**src/rtl/pattern_sequencer.sv**
```systemverilog
// Multi-mode VGA test-pattern source: colour cycling, horizontal/vertical bars and a checkerboard,
// with a per-frame animated offset. Mode changes take effect only on the falling edge of vs.
module pattern_sequencer #(
  parameter int unsigned         COLOR_W     = 6,
  parameter logic [COLOR_W-1:0]  MAX_COLOR   = 6'h3C,
  parameter int unsigned         STEP_CYCLES = 14000,
  parameter int unsigned         CNT_W       = 16,
  parameter int unsigned         BAR_SHIFT   = 5,
  parameter int unsigned         FRAME_DIV   = 1
) (
  input  logic               Clk,
  input  logic               Reset,
  input  logic               enable,
  input  logic [1:0]         mode_req,
  input  logic               vs,
  input  logic [9:0]         DrawX,
  input  logic [9:0]         DrawY,
  output logic [COLOR_W-1:0] colorValue,
  output logic [1:0]         mode_active,
  output logic [7:0]         frame_count
);

  typedef enum logic [1:0] {
    MODE_CYCLE   = 2'd0,
    MODE_HBARS   = 2'd1,
    MODE_VBARS   = 2'd2,
    MODE_CHECKER = 2'd3
  } mode_e;

  localparam int unsigned          DIV_W        = (FRAME_DIV > 1) ? $clog2(FRAME_DIV) : 1;
  localparam logic [CNT_W-1:0]     LP_STEP_LAST = CNT_W'(STEP_CYCLES - 1);
  localparam logic [DIV_W-1:0]     LP_DIV_LAST  = DIV_W'(FRAME_DIV - 1);
  localparam logic [COLOR_W:0]     LP_MAX_EXT   = (COLOR_W+1)'(MAX_COLOR);
  localparam logic [COLOR_W:0]     LP_WRAP      = LP_MAX_EXT + (COLOR_W+1)'(1);

  logic               r_vs_q;
  mode_e              r_mode_active;
  logic [CNT_W-1:0]   r_step_cnt;
  logic [COLOR_W-1:0] r_base;
  logic [COLOR_W-1:0] r_frame_offset;
  logic [DIV_W-1:0]   r_div_cnt;
  logic [7:0]         r_frame_count;
  logic [COLOR_W-1:0] r_color;

  logic               w_frame_start;
  logic [COLOR_W-1:0] w_idx;
  logic [COLOR_W:0]   w_sum;
  logic               w_checker;
  logic [COLOR_W-1:0] w_color_next;

  function automatic logic [COLOR_W-1:0] f_inc(input logic [COLOR_W-1:0] v);
    return (v == MAX_COLOR) ? '0 : v + COLOR_W'(1);
  endfunction

  assign w_frame_start = r_vs_q & ~vs;

  // Bar index fits COLOR_W bits because (1023 >> BAR_SHIFT) <= MAX_COLOR, so one subtraction wraps.
  always_comb begin
    w_idx        = '0;
    w_sum        = '0;
    w_checker    = 1'b0;
    w_color_next = '0;
    if (r_mode_active == MODE_HBARS) begin
      w_idx = COLOR_W'(DrawY >> BAR_SHIFT);
    end else begin
      w_idx = COLOR_W'(DrawX >> BAR_SHIFT);
    end
    w_sum     = (COLOR_W+1)'(r_frame_offset) + (COLOR_W+1)'(w_idx);
    w_checker = DrawX[BAR_SHIFT] ^ DrawY[BAR_SHIFT];
    case (r_mode_active)
      MODE_CYCLE:   w_color_next = r_base;
      MODE_HBARS,
      MODE_VBARS:   w_color_next = (w_sum > LP_MAX_EXT) ? COLOR_W'(w_sum - LP_WRAP)
                                                        : COLOR_W'(w_sum);
      MODE_CHECKER: w_color_next = w_checker ? (MAX_COLOR - r_frame_offset) : r_frame_offset;
      default:      w_color_next = '0;
    endcase
  end

  always_ff @(posedge Clk or posedge Reset) begin
    if (Reset) begin
      r_vs_q        <= 1'b1;
      r_mode_active <= MODE_CYCLE;
    end else begin
      r_vs_q <= vs;
      if (w_frame_start) begin
        r_mode_active <= mode_e'(mode_req);
      end
    end
  end

  // Leaving CYCLE always happens on a frame_start, where vs is low, so the vs-low clear covers it.
  always_ff @(posedge Clk or posedge Reset) begin
    if (Reset) begin
      r_step_cnt     <= '0;
      r_base         <= '0;
      r_frame_offset <= '0;
      r_div_cnt      <= '0;
      r_frame_count  <= '0;
      r_color        <= '0;
    end else if (!enable) begin
      r_step_cnt     <= '0;
      r_base         <= '0;
      r_frame_offset <= '0;
      r_div_cnt      <= '0;
      r_frame_count  <= '0;
      r_color        <= '0;
    end else begin
      if (w_frame_start) begin
        r_frame_count <= r_frame_count + 8'd1;
        if (r_div_cnt == LP_DIV_LAST) begin
          r_div_cnt      <= '0;
          r_frame_offset <= f_inc(r_frame_offset);
        end else begin
          r_div_cnt <= r_div_cnt + DIV_W'(1);
        end
      end
      if (r_mode_active == MODE_CYCLE) begin
        if (!vs) begin
          r_base     <= '0;
          r_step_cnt <= '0;
        end else if (r_step_cnt == LP_STEP_LAST) begin
          r_step_cnt <= '0;
          r_base     <= f_inc(r_base);
        end else begin
          r_step_cnt <= r_step_cnt + CNT_W'(1);
        end
      end
      r_color <= w_color_next;
    end
  end

  assign colorValue  = r_color;
  assign mode_active = r_mode_active;
  assign frame_count = r_frame_count;

endmodule

```
**config.mk**
```make
export PLATFORM = ihp-sg13g2
export DESIGN_NAME = pattern_sequencer
export DESIGN_NICKNAME = d
export VERILOG_FILES = /design/src/rtl/pattern_sequencer.sv
export SDC_FILE = /design/constraint.sdc
export NUM_CORES = 1
export LEC_CHECK = 0
export BUFFER_PORTS_ARGS = -buffer_cell sg13g2_buf_2
export CAP_MARGIN = 10
export CORE_MARGIN = 35
export CORE_UTILIZATION = 55
export CTS_CLUSTER_DIAMETER = 30
export DETAILED_ROUTE_END_ITERATION = 10
export GPL_TIMING_DRIVEN = 0
export MAX_ROUTING_LAYER = Metal4
export PLACE_DENSITY_LB_ADDON = 0.08
export SKIP_CTS_REPAIR_TIMING = 1
export SYNTH_ARGS = -nofsm -noshare
export SYNTH_HDL_FRONTEND = slang
export SYNTH_SLANG_ARGS = --single-unit
```
**constraint.sdc**
```tcl
create_clock -name Clk -period 2.7 [get_ports Clk]
set_clock_uncertainty 0.15 [all_clocks]
set_input_delay 0.135 -clock Clk [delete_from_list [all_inputs] [get_ports Clk]]
set_output_delay 0.135 -clock Clk [all_outputs]
set_load 0.03 [all_outputs]
```
==> flow_summary.yaml, run 1 <==
routing:
  first_pass_iters: 4
  via_count: 2892
  viasPerCell: 6.30
  ant_nets: 0
  drt_wl_total_um: 10800
  drc: 0
  drt_iter0_markers: 133
  post_drt_wl_per_cell_um: 23.5
final_layout:
  utilization_pct: 65.5
  finalInstanceArea_um2: 6180
  drive_gt1_share_pct: 11.3
  areaGrowthSynthToFinish_pct: 12.4
  nFillCells: 495
  nets: 484
  antenna_cells: 0
clock_network:
  cts.clk_slew.worst_paths_ns: 0.04
  clk_latency_ns: 0.23
  cts-root-buf: "buf_4"
  numCtsBuffers: 9
  htreeDepth: 3
  cts_tree: "built"
  cts_num_sinks: 45
  clockBufferDepth: 2
flow_run:
  drv_cap: 0
floorplan:
  well_tap_count: 0
  die_w_um: 170
  dieArea_um2: 28900
  die_h_um: 170
  core_um2: 9430
  initial_core_util_pct: 58.3
  fp-row-count: 25
  io-pin-count: 42
global_routing:
  grt_pass1_vias: 2781
  grt_pass1_wl_um: 17100
  gr-total-overflow: 0
  grt.total_usage_pct: 6.95
  antenna_found_initial: 0
  grt_max_degree: 9
outcome:
  status: "finished, final reports clean"
pwr:
  ir_drop_mv: 2.71
  power_density_nw_per_um2: 235
  power.leakage_nw: 232
synth:
  synth_top_area_cell: "dfrbpq_1"
  netlist_area_um2: 5500
  synth.top_cell.area_share_pct: 40.1
  synthDistinctLibCells: 34
  synthFlopType: "dfrbpq_1"
  ys_top_cells_by_area: "dfrbpq_1, o21ai_1, nand2_1"
  yosysWarningCount: 1
  syn-num-nets: 413
  avgSynthCellArea_um2: 14.2
  syn_inst: 387
  seq_area_frac_synth_pct: 40.1
  yosys_register_bits: 45
timing:
  setup_viol: 0
  hold_violations: 0
  fin_tns_setup_ns: 0
  drv_fanout: 0
  worst_pin_slew_ns: 0.367
  rsz0062_at_grt: "false"
  fmax_mhz: 399
  slew_headroom_pct: 85.3
  slew_violations: 0
  period_minus_slack_ns: 2.50
  finalCritPeriodShare_pct: 92.8
placement:
  gp_congestion: 0.606
  hpwl_um: 8570
  io_buffer_count: 30
  place_area_um2: 5960
critical_path:
  critPathMaxStageDelay_ns: 0.21
  end_kind: "register"
  critPathSlowestCell: "dfrbpq_1"
  arrival_ns: 2.45
  critPathKind: "reg -> reg"
  cp.required_ns: 2.64
  worstPathCellList: "buf_16, nand2b_2, buf_8, mux2_2, a21oi_1, a221oi_1, buf_4, buf_1, o21ai_1, nand3_1, buf_1, nand3_1, a21oi_2, mux2_1, xor2_1, o21ai_1"
  cp-start-kind: "register"
  crit_fanout: 8
min_path:
  hold_path.class: "in -> async"
-- worst paths after layout --
path | from | to | slack [ns] | depth (start not counted)
setup / recovery | mode_active[1] | colorValue[2] | 0.20 | 16
hold / removal | Reset | frame_count[7] | 0.14 | 3
setup reg to reg | mode_active[1] | colorValue[2] | 0.20 | 16
hold reg to reg | r_step_cnt[9] | r_step_cnt[9] | 0.15 | 1
max in group asynchronous | Reset | frame_count[0] | 1.71 | 5
min in group Clk | r_step_cnt[9] | r_step_cnt[9] | 0.15 | 1
-- through the flow --
step                setup WS (ns)  hold slack, ns  std cells  power [mW]
floorplan                   0.415          0.0443        387        1.12
global placement            0.307           0.142        417        1.18
detailed placement          0.109           0.142        442        1.19
CTS                        0.0973         -0.0848        454        1.46
global route               0.0422           0.158        459        1.51
finish                      0.195           0.140        459        1.45
-- worst max-delay path, delay by kind of cell (launching register included) --
kind,cells,cell delay (ns)
flip-flops,1,0.21
XOR/XNOR,1,0.10
AO/OA/AOI/OAI,5,0.60
buffers and inverters,5,0.62
multiplexers,2,0.38
AND/OR/NAND/NOR,3,0.30
-- registers in the layout (all words and copies together), names as in the netlist --
register,cells
r_vs_q,1
r_step_cnt,16
r_base,6
mode_active,2
frame_count,8
r_frame_offset,6
colorValue,6
-- power by group --
part | internal (mW) | switching [mW]
sequential | 0.931 | 0.0125
combinational | 0.0980 | 0.143
clock | 0.126 | 0.143
total | 1.15 | 0.299
-- placed cells by master (no fill, tap or decap), types with 6 or more instances in the layout --
cell,instances
xnor2_1,16
inv_1,21
buf_1,38
nand3_1,16
dfrbpq_1,45
buf_2,30
nand2b_1,6
nand4_1,10
a21oi_1,20
buf_4,12
nand3b_1,6
and3_1,10
o21ai_1,70
nand2_1,47
xor2_1,7
mux2_1,8
nor2_1,47
nor3_1,7
-- Yosys cell counts (5+ instances only) --
cell type / n
nand4_1: 10
mux2_1: 8
nor2_1: 47
a21oi_1: 20
inv_1: 18
and3_1: 10
o21ai_1: 70
a21o_1: 5
nand3_1: 16
dfrbpq_1: 45
nor3_1: 7
xor2_1: 7
nand2b_1: 6
nand2_1: 47
xnor2_1: 16
and2_1: 5
nand3b_1: 6
or2_1: 5
buf_1: 13
-- area by class of cell --
type	instances	area (um2)	share of cell area, %
plain buffers	17	192	3.11
clock buffers	9	131	2.11
clock inverters	3	16.3	0.264
inverters	19	105	1.70
multi-input cells	306	3000	48.5
flip-flops and latches	45	2200	35.7
repair buffers	60	533	8.63
-- metal layers --
layer	part of all wire, %	routed length, um	global-route usage [%]	vias to the layer above
Metal5	0	0	-	-
Metal4	3.9	421	0.0306	0
Metal3	43	4670	7.93	73
Metal2	53	5690	12.6	1300
Metal1	-	-	-	1519
-- cell families (layout without fill, tap and decap cells) --
group	count (synthesis)	count (layout)	share of synthesized area (%)
compound gates	103	103	17.9
xor+xnor	23	23	6.07
buf+inv	36	108	5.41
flops	45	45	40.1
mux	11	11	3.73
simple gates	169	169	26.8
(Power assumes the default switching activity.)
==> run 2: changes to the inputs <==
- ABC_AREA: default -> 1
- ABC_CLOCK_PERIOD_IN_PS: default -> 2700
==> run 2 against run 1 <==
Non-clock buffer count shrank 30. Global-route usage shrank 0.70 points. Via count shrank 20%. Critical endpoint is now r_step_cnt[15]. Highest routed layer unchanged.
==> flow_summary.yaml, run 2 <==
pwr:
  combPwrFrac_pct: 15.1
  ir_drop_mv: 5.74
  power_density_nw_per_um2: 279
  p_clk_share_pct: 18.5
  internal_power_mw: 1.16
  power.leakage_nw: 195
  sw_frac_of_total_pct: 20.6
  p_sw_mw: 0.301
  seq_power_share_pct: 66.4
synth:
  synthTopCellsByCount: "inv_1, nand2_1, dfrbpq_1, nor2_1, a21oi_1"
  netlist_area_um2: 4660
  avgSynthCellArea_um2: 13.8
  synthFlopType: "dfrbpq_1"
  ys_top_cells_by_area: "dfrbpq_1, nand2_1, inv_1"
  synth_xor_xnor_area_share_pct: 4.37
  synth_comb_area_leader: "simple AND/OR/NAND/NOR gates"
  seq_area_frac_synth_pct: 47.4
  muxShareOfSynthArea_pct: 0.779
  synth_most_common_cell: "inv_1"
  synthSimpleGateAreaFrac_pct: 27.9
  synth_top_area_cell: "dfrbpq_1"
  synth.top_cell.area_share_pct: 47.4
  yosys_register_bits: 45
  synth-compound-area-share_pct: 12.2
  syn-num-nets: 364
  synthDistinctLibCells: 26
  syn_inst: 338
  yosysWarningCount: 1
clock_network:
  htreeDepth: 3
  clk_latency_ns: 0.23
  cts_num_sinks: 45
  cts.clk_slew.worst_paths_ns: 0.05
  cts_tree: "built"
  clockBufferDepth: 2
  numCtsBuffers: 9
  cts-root-buf: "buf_4"
timing:
  drv_fanout: 0
  slew_violations: 0
  fin_tns_setup_ns: 0
  slew_headroom_pct: 87.2
  worst_pin_slew_ns: 0.321
  setup_viol: 0
  fmax_mhz: 516
  fin_hold_ws_ns: 0.143
  rsz0062_at_grt: "false"
  period_minus_slack_ns: 1.94
  finalCritPeriodShare_pct: 71.8
  hold_violations: 0
routing:
  ant_nets: 0
  drt_wl_total_um: 8740
  viasPerCell: 5.88
  via_count: 2321
  drc: 0
  post_drt_wl_per_cell_um: 22.1
  first_pass_iters: 4
  drt_iter0_markers: 113
global_routing:
  grt.total_usage_pct: 6.25
  grt_pass1_wl_um: 13700
  gr-total-overflow: 0
  grt_max_degree: 9
  grt_pass1_vias: 2238
  antenna_found_initial: 0
critical_path:
  critPathSlowestCell: "dfrbpq_1"
  cp.required_ns: 2.66
  end_kind: "register"
  arrival_ns: 1.90
  r2r-end: "r_step_cnt[15]"
  crit_buf_inv: 3
  critPathMaxStageDelay_ns: 0.22
  crit_family: "simple AND/OR/NAND/NOR gates"
  regToRegSetupSlack_ns: 0.76
  critPathKind: "reg -> reg"
  r2r_cells: 14
  r2r-start: "r_step_cnt[0]"
  worstPathCellList: "nand2_1, inv_1, nand3_1, inv_1, nand4_1, nor2_1, nand3_1, nor2_1, inv_1, nor3_1, nand3_1, nor2b_1, xnor2_1, nor2_1"
  cp-start-kind: "register"
  crit_fanout: 5
placement:
  gp_congestion: 0.641
  dp.cells: 379
  io_buffer_count: 31
  hpwl_um: 7020
  place_area_um2: 5010
final_layout:
  nets: 420
  layout_commonest_cell: "inv_1"
  areaGrowthSynthToFinish_pct: 12.2
  mostFrequentLayoutCells: "inv_1, nand2_1, dfrbpq_1, nor2_1, buf_2"
  drive_gt1_share_pct: 12.9
  finalInstanceArea_um2: 5220
  nFillCells: 409
  utilization_pct: 65.5
  largest-register: "r_step_cnt"
  fin_cells: 395
  antenna_cells: 0
  largest_reg_flops: 16
floorplan:
  well_tap_count: 0
  die_w_um: 162
  dieArea_um2: 26200
  die_h_um: 162
  io-pin-count: 42
  core_um2: 7970
  initial_core_util_pct: 58.4
  fp-row-count: 23
min_path:
  hp-start: "r_step_cnt[3]"
  hold_path.class: "reg -> reg"
  min_to: "r_step_cnt[3]"
  hold_depth: 2
flow_run:
  drv_cap: 0
outcome:
  status: "finished, final reports clean"
==> run 2: cell count changes in the layout (fill, tap and decap cells not counted), sizes merged, moves of 8 or more <==
cell	before	now
nor3	7	22
buf	82	52
inv	22	61
mux2	11	2
and3	10	1
o21ai	70	20
nand4	10	2
==> run 2: how the worst max path moves through the flow <==
stage	depth (start not counted)	startpoint	endpoint	slack, ns
after floorplan	14	mode_active[0]	colorValue[0]	0.97
after global routing	14	r_step_cnt[0]	r_step_cnt[15]	0.55
after detailed placement	14	r_step_cnt[0]	r_step_cnt[15]	0.83
final	14	r_step_cnt[0]	r_step_cnt[15]	0.76
after CTS	14	r_step_cnt[0]	r_step_cnt[15]	0.79
after global placement	14	r_step_cnt[0]	r_step_cnt[15]	0.85
==> run 2: area by class of cell <==
cell class              count  area (um2)  area share, %
flip-flops and latches     45        2200           42.2
clock inverters             3        16.3          0.313
repair buffers             45         419           8.03
plain buffers               2        30.8          0.591
clock buffers               9         131           2.50
multi-input cells         233        2100           40.3
inverters                  58         318           6.08
==> run 2: worst register-to-register path: stages, from the launching register on <==
cell and delay (ns):
dfrbpq_1 0.22, nand2_1 0.06, inv_1 0.04, nand3_1 0.09
inv_1 0.07, nand4_1 0.12, nor2_1 0.08, nand3_1 0.16
nor2_1 0.12, inv_1 0.09, nor3_1 0.18, nand3_1 0.14
nor2b_1 0.14, xnor2_1 0.12, nor2_1 0.04
==> run 2: power by group through the flow <==
| stage | Combinational, mW | Clock (mW) | Sequential (mW) |
|---|---|---|---|
| 3_5_place_dp | 0.217 | 0 | 0.980 |
| 4_1_cts | 0.217 | 0.278 | 0.968 |
| 2_1_floorplan | 0.139 | 0 | 0.994 |
| 5_1_grt | 0.246 | 0.299 | 0.970 |
| 3_3_place_gp | 0.209 | 0 | 0.980 |
| 6_report | 0.220 | 0.269 | 0.968 |
==> run 2: kinds of logic after synthesis <==
kind of cell,after synthesis
flip-flops,45
AO/OA/AOI/OAI,59
multiplexers,2
buffers and inverters,60
XOR/XNOR,14
AND/OR/NAND/NOR,158
==> run 2: metrics by stage <==
step	power, mW	worst slack (ns)
2_1_floorplan	1.13	0.967
3_3_place_gp	1.19	0.851
3_5_place_dp	1.20	0.831
4_1_cts	1.46	0.786
5_1_grt	1.52	0.553
6_report	1.46	0.761
==> run 2: metal layers <==
metal / track usage (%) / wire length, um
Metal2: 11.2 / 4520
Metal3: 7.25 / 3930
Metal4: 0.0673 / 285
Metal5: - / 0
==> run 3: changes to the inputs <==
- ABC_CLOCK_PERIOD_IN_PS: 2700 -> 2000
- clock period: 2.7 -> 2 ns (I/O delays scaled with it)
==> run 3 against run 2 <==
Maximum frequency is 5.7% higher. Global-route usage stayed put. Routed wire length is 1.1% higher. Sequential share of layout area is 0.62 points lower. Cell count is 1.8% higher. Utilization is 1.0 points higher. Highest routed layer unchanged.
==> flow_summary.yaml, run 3 (synthesized netlist as in run 2, its figures left out) <==
critical_path:
  cp.required_ns: 1.95
  critPathSlowestCell: "dfrbpq_1"
  r2r-start: "mode_active[0]"
  crit_buf_inv: 1
  worstPathCellList: "buf_8, nand2_2, o21ai_1, nand2b_1, nand2_1, xnor2_1, nor2_2, nand2_2, nor2_2, nand2_2, nand2_2, nand2b_1, nand2_1, nand2_1, a21oi_1"
  critPathKind: "reg -> reg"
  crit_family: "simple AND/OR/NAND/NOR gates"
  critPathMaxStageDelay_ns: 0.20
  r2r-end: "colorValue[2]"
  cp-start-kind: "register"
  crit_fanout: 7
  regToRegSetupSlack_ns: 0.17
  end_kind: "register"
  arrival_ns: 1.79
  crit_top_cell: "nand2_2"
  r2r_cells: 15
  path_depth: 15
global_routing:
  grt_pass1_wl_um: 13700
  gr-total-overflow: 0
  grt.total_usage_pct: 6.25
  grt_max_degree: 9
  antenna_found_initial: 0
  grt_pass1_vias: 2238
routing:
  via_count: 2362
  first_pass_iters: 4
  drt_iter0_markers: 138
  post_drt_wl_per_cell_um: 22.0
  wl_metal3_um: 3930
  viasPerCell: 5.88
  metal4_length_um: 296
  drc: 0
  route.layer.metal2.wl_um: 4620
  drt_wl_total_um: 8840
  ant_nets: 0
final_layout:
  layout_commonest_cell: "inv_1"
  largest-register: "r_step_cnt"
  largest_reg_flops: 16
  drive_gt1_share_pct: 14.7
  utilization_pct: 66.5
  areaGrowthSynthToFinish_pct: 13.9
  nFillCells: 408
  antenna_cells: 0
  mostFrequentLayoutCells: "inv_1, nand2_1, dfrbpq_1, nor2_1, buf_2"
  nets: 427
floorplan:
  core_um2: 7970
  die_w_um: 162
  well_tap_count: 0
  io-pin-count: 42
  fp-row-count: 23
  dieArea_um2: 26200
  die_h_um: 162
  initial_core_util_pct: 58.4
clock_network:
  cts-root-buf: "buf_4"
  cts_tree: "built"
  htreeDepth: 3
  cts_num_sinks: 45
  clk_latency_ns: 0.23
  numCtsBuffers: 9
  cts.clk_slew.worst_paths_ns: 0.05
  clockBufferDepth: 2
timing:
  hold_violations: 0
  period_minus_slack_ns: 1.83
  slew_headroom_pct: 86.9
  finalCritPeriodShare_pct: 91.7
  setup_viol: 0
  worst_pin_slew_ns: 0.329
  slew_violations: 0
  fin_tns_setup_ns: 0
  fmax_mhz: 545
  drv_fanout: 0
placement:
  io_buffer_count: 31
  gp_congestion: 0.641
  hpwl_um: 7020
min_path:
  hp-start: "vs"
  min_to: "r_base[1]"
  hold_path.class: "in -> reg"
  hold_depth: 4
outcome:
  status: "finished, final reports clean"
pwr:
  power.leakage_nw: 190
  ir_drop_mv: 7.78
  power_density_nw_per_um2: 373
  fin_total_pwr_mw: 1.98
flow_run:
  drv_cap: 0
==> run 3: cell type report <==
| cell class | instances | area (um2) | area share (%) |
|---|---|---|---|
| repair buffers | 52 | 470 | 8.86 |
| plain buffers | 2 | 30.8 | 0.582 |
| multi-input cells | 233 | 2130 | 40.2 |
| inverters | 58 | 318 | 5.99 |
| clock buffers | 9 | 131 | 2.46 |
| flip-flops and latches | 45 | 2210 | 41.6 |
| clock inverters | 3 | 16.3 | 0.308 |
==> run 3: layer usage <==
layer   up-vias  track usage, %  part of all wire [%]
Metal5        -               -                     0
Metal4        0          0.0673                   3.3
Metal3       60            7.25                    44
Metal2     1046            11.2                    52
Metal1     1256               -                     -
==> run 3: worst max path at each step <==
stage / startpoint / to / slack [ns]
6_report: mode_active[0] / colorValue[2] / 0.17
5_1_grt: mode_active[0] / colorValue[2] / -0.005
4_1_cts: r_step_cnt[0] / r_step_cnt[15] / 0.09
3_5_place_dp: r_step_cnt[0] / r_step_cnt[15] / 0.13
2_1_floorplan: mode_active[0] / colorValue[0] / 0.27
3_3_place_gp: r_step_cnt[0] / r_step_cnt[15] / 0.15
==> run 3: through the flow <==
step	instances	worst slack, ns	hold WS, ns	instance area [um2]
2_1_floorplan	338	0.267	0.000838	4660
3_3_place_gp	369	0.151	0.0798	4940
3_5_place_dp	379	0.131	0.0813	5010
4_1_cts	391	0.0857	-0.162	5160
5_1_grt	402	-0.00549	0.0107	5300
6_report	402	0.166	0.00760	5300
==> run 3: report_power, final <==
group	total (mW)	switching [mW]	internal [mW]
registers	1.31	0.0249	1.28
logic	0.309	0.193	0.116
clock network	0.362	0.192	0.170
total	1.98	0.409	1.57
==> run 3: worst min-delay path, delay by kind of cell <==
kind,cells,cell delay (ns)
compound gates,1,0.08
simple gates,2,0.11
buf+inv,1,0.06
